## src/rtl/id_ex_pipe_reg.sv

```systemverilog
// Decode/Execute pipeline register: one-cycle capture with stall (hold) and flush (bubble).
// Optional writeback bypass on the operand data when ID_EX_WB_BYPASS_EN is defined.
module id_ex_pipe_reg #(
  parameter int XLEN = 32,
  parameter int RIDX = 5
) (
  input  logic            clk,
  input  logic            rst,
  input  logic            StallE,
  input  logic            FlushE,
  input  logic            ValidD,
  input  logic            RegWriteD,
  input  logic [1:0]      ResultSrcD,
  input  logic            MemWriteD,
  input  logic            JumpD,
  input  logic            BranchD,
  input  logic [2:0]      ALUControlD,
  input  logic            ALUSrcD,
  input  logic [XLEN-1:0] RD1D,
  input  logic [XLEN-1:0] RD2D,
  input  logic [RIDX-1:0] RS1D,
  input  logic [RIDX-1:0] RS2D,
  input  logic [RIDX-1:0] RdD,
  input  logic [XLEN-1:0] ImmExtD,
  input  logic [XLEN-1:0] PCD,
  input  logic [XLEN-1:0] PCPlus4D,
  input  logic            RegWriteW,
  input  logic [RIDX-1:0] RdW,
  input  logic [XLEN-1:0] ResultW,
  output logic            ValidE,
  output logic            RegWriteE,
  output logic [1:0]      ResultSrcE,
  output logic            MemWriteE,
  output logic            JumpE,
  output logic            BranchE,
  output logic [2:0]      ALUControlE,
  output logic            ALUSrcE,
  output logic [XLEN-1:0] RD1E,
  output logic [XLEN-1:0] RD2E,
  output logic [RIDX-1:0] RS1E,
  output logic [RIDX-1:0] RS2E,
  output logic [RIDX-1:0] RdE,
  output logic [XLEN-1:0] ImmExtE,
  output logic [XLEN-1:0] PCE,
  output logic [XLEN-1:0] PCPlus4E
);

  typedef struct packed {
    logic            valid;
    logic            reg_write;
    logic [1:0]      result_src;
    logic            mem_write;
    logic            jump;
    logic            branch;
    logic [2:0]      alu_control;
    logic            alu_src;
    logic [XLEN-1:0] rd1;
    logic [XLEN-1:0] rd2;
    logic [RIDX-1:0] rs1;
    logic [RIDX-1:0] rs2;
    logic [RIDX-1:0] rd;
    logic [XLEN-1:0] imm_ext;
    logic [XLEN-1:0] pc;
    logic [XLEN-1:0] pc_plus4;
  } ex_t;

  ex_t             ex_d, ex_q, load_v;
  logic [XLEN-1:0] rd1_fwd, rd2_fwd;

`ifdef ID_EX_WB_BYPASS_EN
  logic wb_live, hit1, hit2;

  // Same-cycle writeback to a source register being read overrides stale file data.
  assign wb_live = RegWriteW && (RdW != '0);
  assign hit1    = wb_live && (RdW == RS1D);
  assign hit2    = wb_live && (RdW == RS2D);
  assign rd1_fwd = hit1 ? ResultW : RD1D;
  assign rd2_fwd = hit2 ? ResultW : RD2D;
`else
  // Register file is write-first in this build; writeback ports are inert.
  wire unused_wb = &{1'b0, RegWriteW, RdW, ResultW};

  assign rd1_fwd = RD1D;
  assign rd2_fwd = RD2D;
`endif

  always_comb begin
    load_v             = '0;
    load_v.valid       = 1'b1;
    load_v.reg_write   = RegWriteD && (RdD != '0);
    load_v.result_src  = ResultSrcD;
    load_v.mem_write   = MemWriteD;
    load_v.jump        = JumpD;
    load_v.branch      = BranchD;
    load_v.alu_control = ALUControlD;
    load_v.alu_src     = ALUSrcD;
    load_v.rd1         = rd1_fwd;
    load_v.rd2         = rd2_fwd;
    load_v.rs1         = RS1D;
    load_v.rs2         = RS2D;
    load_v.rd          = RdD;
    load_v.imm_ext     = ImmExtD;
    load_v.pc          = PCD;
    load_v.pc_plus4    = PCPlus4D;
  end

  // Bubble is all-zero so the hazard unit never matches x0-indexed NOPs.
  always_comb begin
    ex_d = ex_q;
    if (FlushE)       ex_d = '0;
    else if (!StallE) ex_d = ValidD ? load_v : '0;
  end

  always_ff @(posedge clk) begin
    if (rst) ex_q <= '0;
    else     ex_q <= ex_d;
  end

  assign ValidE      = ex_q.valid;
  assign RegWriteE   = ex_q.reg_write;
  assign ResultSrcE  = ex_q.result_src;
  assign MemWriteE   = ex_q.mem_write;
  assign JumpE       = ex_q.jump;
  assign BranchE     = ex_q.branch;
  assign ALUControlE = ex_q.alu_control;
  assign ALUSrcE     = ex_q.alu_src;
  assign RD1E        = ex_q.rd1;
  assign RD2E        = ex_q.rd2;
  assign RS1E        = ex_q.rs1;
  assign RS2E        = ex_q.rs2;
  assign RdE         = ex_q.rd;
  assign ImmExtE     = ex_q.imm_ext;
  assign PCE         = ex_q.pc;
  assign PCPlus4E    = ex_q.pc_plus4;

endmodule

```

## config.mk

```make
export PLATFORM = ihp-sg13g2
export DESIGN_NAME = id_ex_pipe_reg
export DESIGN_NICKNAME = d
export VERILOG_FILES = /design/src/rtl/id_ex_pipe_reg.sv
export SDC_FILE = /design/constraint.sdc
export NUM_CORES = 1
export LEC_CHECK = 0
export BUFFER_PORTS_ARGS = -buffer_cell sg13g2_buf_2
export CAP_MARGIN = 40
export CORE_MARGIN = 20
export CORE_UTILIZATION = 40
export DETAILED_ROUTE_END_ITERATION = 12
export PLACE_DENSITY = 0.68
export SETUP_SLACK_MARGIN = 0.3
export SLEW_MARGIN = 20
export SYNTH_ARGS = -nofsm -noshare
export SYNTH_HDL_FRONTEND = slang
export SYNTH_SLANG_ARGS = --single-unit
export TNS_END_PERCENT = 10
```

## constraint.sdc

```tcl
create_clock -name clk -period 0.9 [get_ports clk]
set_input_delay 0.09 -clock clk [delete_from_list [all_inputs] [get_ports clk]]
set_output_delay 0.09 -clock clk [all_outputs]
set_load 0.02 [all_outputs]
```

==> flow_summary.yaml, run 1 <==
cts:
  cts_sinks: 186
  clk_path_buf_depth: 3
  numCtsBuffers: 49
  clk_latency_ns: 0.37
  cts_tree: "done"
  htree_levels: 5
  clk_pin_slew_ns: 0.04
  root_buffer: "buf_8"
floorplanning:
  row_count: 47
  die_y_um: 223
  start_util_pct: 41.4
  taps: 0
  fp.dieW_um: 223
  die_area_um2: 49900
  io_pins: 414
  placeableCoreArea_um2: 32500
final_layout:
  drive_gt1_share_pct: 39.5
  antennaDiodeCount: 0
  area_growth_pct: 88.4
  final_util_pct: 78.0
  finalInstanceArea_um2: 25300
  nets: 1735
  fillers: 1110
timing:
  post-route-period-util_pct: 93.1
  final.min_clock_period_ns: 0.838
  fmax_ghz: 1.19
  rsz0062_at_grt: "true"
  drv_fanout: 1
  clock_skew_ns: 0
  setup_violations: 0
  max-slew-margin-rel_pct: 91.6
  finalHoldWorstSlack_ns: 0.0912
  tightest_slew_ns: 0.210
  setup_ws_ns: 0.0624
  hold_viol_final: 0
  slew_viol_final: 0
synth:
  yosys_warnings: 1
  synth_cell_types: 16
  yosysSeqAreaShare_pct: 67.8
  syn_area_um2: 13500
  syn_inst: 628
  synth_seq_cells: 186
  syn_area_per_cell_um2: 21.4
worst_setup_path:
  critPathCaptureType: "flop"
  cp_data_required_time_ns: 1.13
  worstSetupPathType: "in2reg"
  arrival_ns: 1.07
  max_stage_delay_ns: 0.40
  crit_family: "buffers and inverters"
  cp-start-kind: "primary input"
  slowest_stage: "dlygate4sd3_1"
  crit_buf_inv: 2
  cp_max_fo: 2
  crit_chain: "buf_2, dlygate4sd3_1, nor2_1, nand3_1, o21ai_1"
drt:
  vias: 8849
  routed-wl-metal4_mm: 4.98
  vias_per_cell: 5.86
  post-route-drc-count: 0
  wl_metal3_mm: 22.1
  route.antenna.remaining_nets: 0
  post_drt_wl_per_cell_um: 36.1
  drt_wl_total_mm: 54.6
  drt-metal2-wl_mm: 27.4
  drt_iter0_markers: 884
  dr.pass1.iters: 5
grt:
  grt_pass1_vias: 8769
  grt-ovfl-total: 0
  antenna_found_initial: 0
  grt_pass1_wl_mm: 74.6
  grt_start_max_net_pins: 17
  track_usage_pct: 13.4
place:
  io_buffers: 375
  dp_hpwl_mm: 30.2
  dpl_worst_slack_ns: -0.118
  gp_congestion: 0.650
  placed_area_um2: 18800
worst_hold_path:
  hold_path_class: "in2reg"
run_status:
  status: "finished with violations"
  violations: "fanout limit"
power:
  p_leak_uw: 0.770
  pwr_density_cell_nw_per_um2: 856
  vdd_drop_max_v: 0.0187
  total_power_uw: 21700
job:
  maxCapViolCount: 0
[worst min-delay path, cell delays in order]
cell	delay, ns
buf_2	0.07
nor2b_2	0.05
buf_8	0.09
a22oi_1	0.07
nor2_1	0.04
[metal layers]
layer | part of all wire (%) | GRT usage, % | up-vias
Metal5 | 0.11 | 0 | -
Metal4 | 9.1 | 0.923 | 11
Metal2 | 50 | 34.9 | 4285
Metal3 | 41 | 19.5 | 568
Metal1 | - | - | 3985
[Yosys cell counts, drive strengths merged]
library cell | n | area [µm²]
dfrbpq | 186 | 9110
nor2 | 186 | 1350
a22oi | 184 | 2000
buf | 63 | 902
nand3 | 2 | 18.1
nor2b | 2 | 21.8
a21oi | 1 | 9.07
nor4 | 1 | 10.9
o21ai | 1 | 9.07
or2 | 1 | 9.07
tiehi | 1 | 7.26
[logic make-up (layout without fill, tap and decap cells)]
logic type             Yosys count  in the layout  share of synthesized area [%]
AOI/OAI and AO/OA              186            186                           15.0
and+or+nand+nor                192            192                           10.5
DFF                            186            186                           67.8
other                            1            186                         0.0540
buffers and inverters           63            761                           6.71
[stage by stage]
stage	TNS (ns)	std cells
6_report	0	1511
3_5_place_dp	-0.877	1244
2_1_floorplan	0	813
3_3_place_gp	0	1243
5_1_grt	0	1511
4_1_cts	0	1498
[flip-flops by register name, summed over array words and instances (netlist names), 5 cells and up]
register  cells
ImmExtE      32
PCE          32
PCPlus4E     32
RD1E         32
RD2E         32
RS1E          5
RS2E          5
RdE           5
[worst paths after layout]
kind,start,to,slack [ns],depth (start not counted)
setup / recovery,FlushE,RegWriteE,0.06,5
hold / removal,StallE,RD1E[15],0.09,5
hold reg to reg,PCPlus4E[11],PCPlus4E[11],0.33,2
setup reg to reg,PCE[15],PCE[15],0.23,3
[layout by cell type (no fill, tap or decap), drive strengths merged]
| cell type | netlist | routed |
|---|---|---|
| or2 | 1 | 1 |
| inv | 0 | 6 |
| tiehi | 1 | 186 |
| dfrbpq | 186 | 186 |
| nor2b | 2 | 2 |
| nor2 | 186 | 186 |
| nand3 | 2 | 2 |
| a22oi | 184 | 184 |
| a21oi | 1 | 1 |
| dlygate4sd3 | 0 | 187 |
| nor4 | 1 | 1 |
| buf | 63 | 568 |
| o21ai | 1 | 1 |
[where the power goes]
part	switching, µW	total (µW)	internal, µW
Clock	2830	8130	5300
Sequential	84.7	11500	11400
Combinational	903	2050	1150
[cell type report]
type	instances	area, µm²	share of cell area [%]
Multi-Input combinational cell	378	3430	13.5
Sequential cell	186	9290	36.7
Tie cell	186	1350	5.33
Clock inverter	6	32.7	0.129
Timing Repair Buffer	706	9730	38.4
Clock buffer	49	1500	5.94
[timing repair]
action,CTS,global route
setup buffers,12,13
gates resized for setup,190,30
endpoints found under the hold margin,185,0
pin swaps,0,0
hold buffers,187,0
endpoints found under the setup margin,192,197
Power figures use the tool's default switching activity.
==> run 2: changes to the inputs <==
--- a/config.mk
+++ b/config.mk
@@ -9,2 +9,3 @@
 export CAP_MARGIN = 40
+export CORE_ASPECT_RATIO = 0.6
 export CORE_MARGIN = 20
--- a/constraint.sdc
+++ b/constraint.sdc
@@ -3,2 +3,2 @@
 set_output_delay 0.09 -clock clk [all_outputs]
-set_load 0.02 [all_outputs]
+set_load 0.05 [all_outputs]
==> flow_summary.yaml, run 2 (synthesis results as in run 1) <==
power:
  pwr_density_cell_nw_per_um2: 833
  p_switching_uw: 3940
  clkPwrFrac_pct: 37.0
  swShare_pct: 18.0
  vdd_drop_max_v: 0.0165
  seqPwrFrac_pct: 52.8
  total_power_uw: 21900
  p_leak_uw: 0.737
  internal_power_uw: 17900
  power_frac_comb_pct: 10.3
grt:
  use_metal4_pct: 1.03
  busiest_layer: "Metal2"
  grt_pass1_wl_mm: 74.3
  grt_use_metal2_pct: 37.5
  grt_pass1_vias: 8760
  track_usage_pct: 13.2
  grt-ovfl-total: 0
  grt_start_max_net_pins: 17
  use_metal3_pct: 16.6
  antenna_found_initial: 0
final_layout:
  fillers: 978
  instances_no_fill: 1506
  finalInstanceArea_um2: 26300
  drive_gt1_share_pct: 41.1
  nets: 1730
  final_cell_mix: "buf_8, buf_2, tiehi, nor2_1, dlygate4sd3_1"
  area_growth_pct: 95.2
  antennaDiodeCount: 0
  final_common_cell: "buf_8"
worst_setup_path:
  slowest_stage: "dfrbpq_1"
  max_stage_delay_ns: 0.22
  crit_family: "flip-flops"
  crit_chain: "buf_8"
  worstSetupPathType: "reg2out"
  rrSetupSlack_ns: 0.21
  crit_buf_inv: 1
  arrival_ns: 0.70
  critPathCaptureType: "output port"
  cp_data_required_time_ns: 0.81
  rr_worst_depth: 3
  cp-start-kind: "flop"
  cp_num_cells: 1
  cp_max_fo: 2
cts:
  cts_sinks: 186
  root_buffer: "buf_8"
  clk_pin_slew_ns: 0.03
  numCtsBuffers: 49
  htree_levels: 5
  cts_tree: "done"
  clk_latency_ns: 0.37
  clk_path_buf_depth: 3
drt:
  post-route-drc-count: 0
  dr.pass1.iters: 5
  drt_wl_total_mm: 54.2
  post_drt_wl_per_cell_um: 36.0
  vias: 8889
  drt_iter0_markers: 940
  route.antenna.remaining_nets: 0
  vias_per_cell: 5.90
floorplanning:
  io_pins: 414
  fp.dieW_um: 277
  die_area_um2: 50400
  placeableCoreArea_um2: 32100
  die_y_um: 182
  taps: 0
  row_count: 36
  start_util_pct: 41.9
worst_hold_path:
  hold_path_class: "in2reg"
  min_path_cells: 4
run_status:
  status: "finished with violations"
  violations: "fanout limit"
place:
  dp_hpwl_mm: 30.7
  gp_congestion: 0.593
  placed_area_um2: 18600
  dpl.cell_count: 1240
  dpl_worst_slack_ns: -0.000929
  io_buffers: 375
timing:
  final.min_clock_period_ns: 0.791
  tns_ns: 0
  clock_skew_ns: 0
  post-route-period-util_pct: 87.9
  setup_ws_ns: 0.109
  rsz0062_at_grt: "true"
  tightest_slew_ns: 0.209
  drv_fanout: 1
  hold_viol_final: 0
  fmax_ghz: 1.26
  slew_viol_final: 0
  max-slew-margin-rel_pct: 91.7
  setup_violations: 0
job:
  maxCapViolCount: 0
==> run 2: cell types whose count changed in the layout (fill, tap and decap cells not counted), sizes merged <==
cell / delta
buf: -4
dlygate4sd3: -1
==> run 2: cell type report <==
| cell class | instances | area (µm²) | share of cell area, % |
|---|---|---|---|
| Clock inverter | 6 | 32.7 | 0.124 |
| Clock buffer | 49 | 1500 | 5.73 |
| Multi-Input combinational cell | 378 | 3430 | 13.1 |
| Tie cell | 186 | 1350 | 5.14 |
| Sequential cell | 186 | 9360 | 35.6 |
| Timing Repair Buffer | 701 | 10600 | 40.3 |
==> run 2: timing repair <==
item	in CTS	in global routing
endpoints found under the setup margin	186	216
hold buffers	186	0
gates resized for setup	480	27
setup buffers	9	16
hold endpoints to repair	185	0
==> run 2: worst paths after layout <==
kind,startpoint,end
min,RdD[1],RegWriteE
max reg2reg,RD2E[17],RD2E[17]
min reg2reg,RD1E[14],RD1E[14]
max,RD2E[5],RD2E[5]
==> run 2: power by group through the flow <==
stage                     Sequential (µW)  Combinational [µW]  Clock (µW)
after floorplan                     11800                 518           0
after global placement              11500                1340           0
after detailed placement            11500                1350           0
after CTS                           11500                2080        7930
after global routing                11500                2360        8390
final                               11500                2240        8080
==> run 2: metal layers <==
| layer | vias to the layer above | routed length [µm] |
|---|---|---|
| Metal1 | 3968 | - |
| Metal4 | 4 | 3820 |
| Metal2 | 4382 | 31400 |
| Metal5 | - | 21 |
| Metal3 | 535 | 19000 |
==> run 2: metrics by stage <==
step	hold WS [ns]	util (%)
2_1_floorplan	0.198	-
3_5_place_dp	0.282	57.8
6_report	0.0882	81.7
4_1_cts	0.0704	81.2
5_1_grt	0.103	81.7
3_3_place_gp	0.278	57.8
==> run 3: changes to the inputs <==
ABC_AREA = 1   (was not set)
PLACE_DENSITY = 0.67   (was 0.68)
SLEW_MARGIN = not set   (was 20)
==> flow_summary.yaml, run 3 <==
drt:
  wl_metal3_mm: 19.5
  dr.max_layer_used: "Metal4"
  drt-metal2-wl_mm: 30.5
  dr.pass1.iters: 4
  post-route-drc-count: 0
  routed-wl-metal4_mm: 3.32
  drt_wl_total_mm: 53.4
  drt_iter0_markers: 701
  vias: 8681
  route.antenna.remaining_nets: 0
  post_drt_wl_per_cell_um: 35.5
  vias_per_cell: 5.77
grt:
  grt_pass1_vias: 8717
  grt_start_max_net_pins: 17
  grt_pass1_wl_mm: 73.1
  grt-ovfl-total: 0
  antenna_found_initial: 0
  track_usage_pct: 12.9
timing:
  fmax_ghz: 1.24
  setup_violations: 0
  setup_ws_ns: 0.0903
  rsz0062_at_grt: "true"
  post-route-period-util_pct: 90.0
  tns_ns: 0
  tightest_slew_ns: 0.211
  drv_fanout: 1
  slew_viol_final: 0
  hold_viol_final: 0
  clock_skew_ns: 0
  max-slew-margin-rel_pct: 91.6
  final.min_clock_period_ns: 0.810
worst_setup_path:
  max_stage_delay_ns: 0.22
  crit_family: "flip-flops"
  crit_chain: "buf_8"
  rrSetupSlack_ns: 0.22
  r2r_end: "PCE[14]"
  slowest_stage: "dfrbpq_1"
  crit_buf_inv: 1
  crit-reg2reg-launch: "PCE[14]"
  worstSetupPathType: "reg2out"
  cp-start-kind: "flop"
  rr_worst_depth: 3
  critPathCaptureType: "output port"
  cp_data_required_time_ns: 0.81
  arrival_ns: 0.72
  cp_max_fo: 2
final_layout:
  final_util_pct: 79.5
  final_cell_mix: "buf_8, buf_2, tiehi, nor2_1, dlygate4sd3_1"
  final_common_cell: "buf_8"
  area_growth_pct: 94.5
  antennaDiodeCount: 0
  drive_gt1_share_pct: 40.3
  nets: 1728
  ff_latch_area_um2: 9340
  multi_input_area_um2: 3430
  fillers: 1083
worst_hold_path:
  min_path_cells: 5
  hp-start: "ValidD"
  hold_end: "PCE[16]"
  hold_path_class: "in2reg"
synth:
  ys.flop_type: "dfrbpq_1"
  synth_common_cells: "dfrbpq_1, nor2_1, a22oi_1, buf_8, buf_1"
  syn_area_per_cell_um2: 21.5
  synth_top_area_cell: "dfrbpq_1"
  synth_top_area_share_pct: 67.3
  syn_area_um2: 13600
  syn_inst: 630
  synth_area_leaders: "dfrbpq_1, a22oi_1, nor2_1, buf_8, buf_2"
  synth_cell_types: 17
  yosysSeqAreaShare_pct: 67.3
  synth_seq_cells: 186
  yosys_warnings: 1
run_status:
  violations: "fanout limit"
  status: "finished with violations"
power:
  p_leak_uw: 0.792
  pwr_density_cell_nw_per_um2: 833
  vdd_drop_max_v: 0.0121
cts:
  clk_path_buf_depth: 3
  cts_tree: "done"
  clk_latency_ns: 0.37
  clk_pin_slew_ns: 0.03
  cts_sinks: 186
  numCtsBuffers: 49
  htree_levels: 5
  root_buffer: "buf_8"
floorplanning:
  fp.dieW_um: 278
  placeableCoreArea_um2: 33200
  start_util_pct: 40.9
  die_y_um: 183
  taps: 0
  io_pins: 414
  row_count: 37
  die_area_um2: 50700
place:
  dp_hpwl_mm: 31.1
  io_buffers: 375
  gp_congestion: 0.602
  dpl_worst_slack_ns: -0.0848
job:
  maxCapViolCount: 0
[run 3: cell count changes in the layout (fill, tap and decap cells not counted), moves of 3 or more]
| cell | change |
|---|---|
| nand2_1 | +3 |
| buf_8 | +3 |
| dfrbpq_2 | -9 |
| dfrbpq_1 | +9 |
| buf_2 | -12 |
| buf_16 | +3 |
[run 3: layer usage]
layer	vias to the layer above	global-route usage [%]
Metal1	3962	-
Metal2	4280	35.6
Metal3	439	17.2
Metal4	0	1.15
Metal5	-	0
[run 3: worst max path at each step]
stage          cells after the start         from        endpoint  slack, ns
6_report                           1      PCE[28]         PCE[28]       0.09
5_1_grt                            1      PCE[28]         PCE[28]       0.05
4_1_cts                            1  ImmExtE[11]     ImmExtE[11]       0.11
3_5_place_dp                       6       StallE         PCE[17]      -0.08
3_3_place_gp                       7       StallE        RD2E[26]      -0.05
2_1_floorplan                      7       StallE  ALUControlE[0]       0.18
[run 3: layout make-up]
class | instances | area share [%]
Clock buffer | 49 | 5.70
Timing Repair Buffer | 696 | 40.5
Tie cell | 186 | 5.12
Clock inverter | 6 | 0.124
Inverter | 2 | 0.0619
Multi-Input combinational cell | 379 | 13.0
Sequential cell | 186 | 35.4
[run 3: logic make-up (layout without fill, tap and decap cells)]
| group | after synthesis | after routing | share of synthesized area [%] |
|---|---|---|---|
| flip-flops | 186 | 186 | 67.3 |
| other | 1 | 186 | 0.0536 |
| AND/OR/NAND/NOR | 193 | 193 | 10.4 |
| AO/OA/AOI/OAI | 186 | 186 | 14.9 |
| buffers and inverters | 64 | 753 | 7.39 |
[run 3: power by group]
group	internal (µW)	total [µW]	switching [µW]
registers	11400	11500	97.9
logic	1210	2260	1050
clock network	5300	8150	2850
[run 3: through the flow]
stage | hold WS (ns) | cells | total power (µW) | cell area, µm²
4_1_cts | 0.0112 | 1487 | 21700 | 26200
2_1_floorplan | 0.211 | 815 | 12300 | 15000
3_3_place_gp | 0.278 | 1238 | 12900 | 18700
5_1_grt | 0.0390 | 1504 | 22400 | 26400
3_5_place_dp | 0.280 | 1239 | 12900 | 18700
6_report | 0.0568 | 1504 | 22000 | 26400
[run 3: timing repair]
action                                  CTS  global route
setup buffers                             7            17
pin swaps                                 0             0
endpoints found under the hold margin   186             0
resized for setup                       488            11
endpoints found under the setup margin  186           257
hold buffers                            186             0
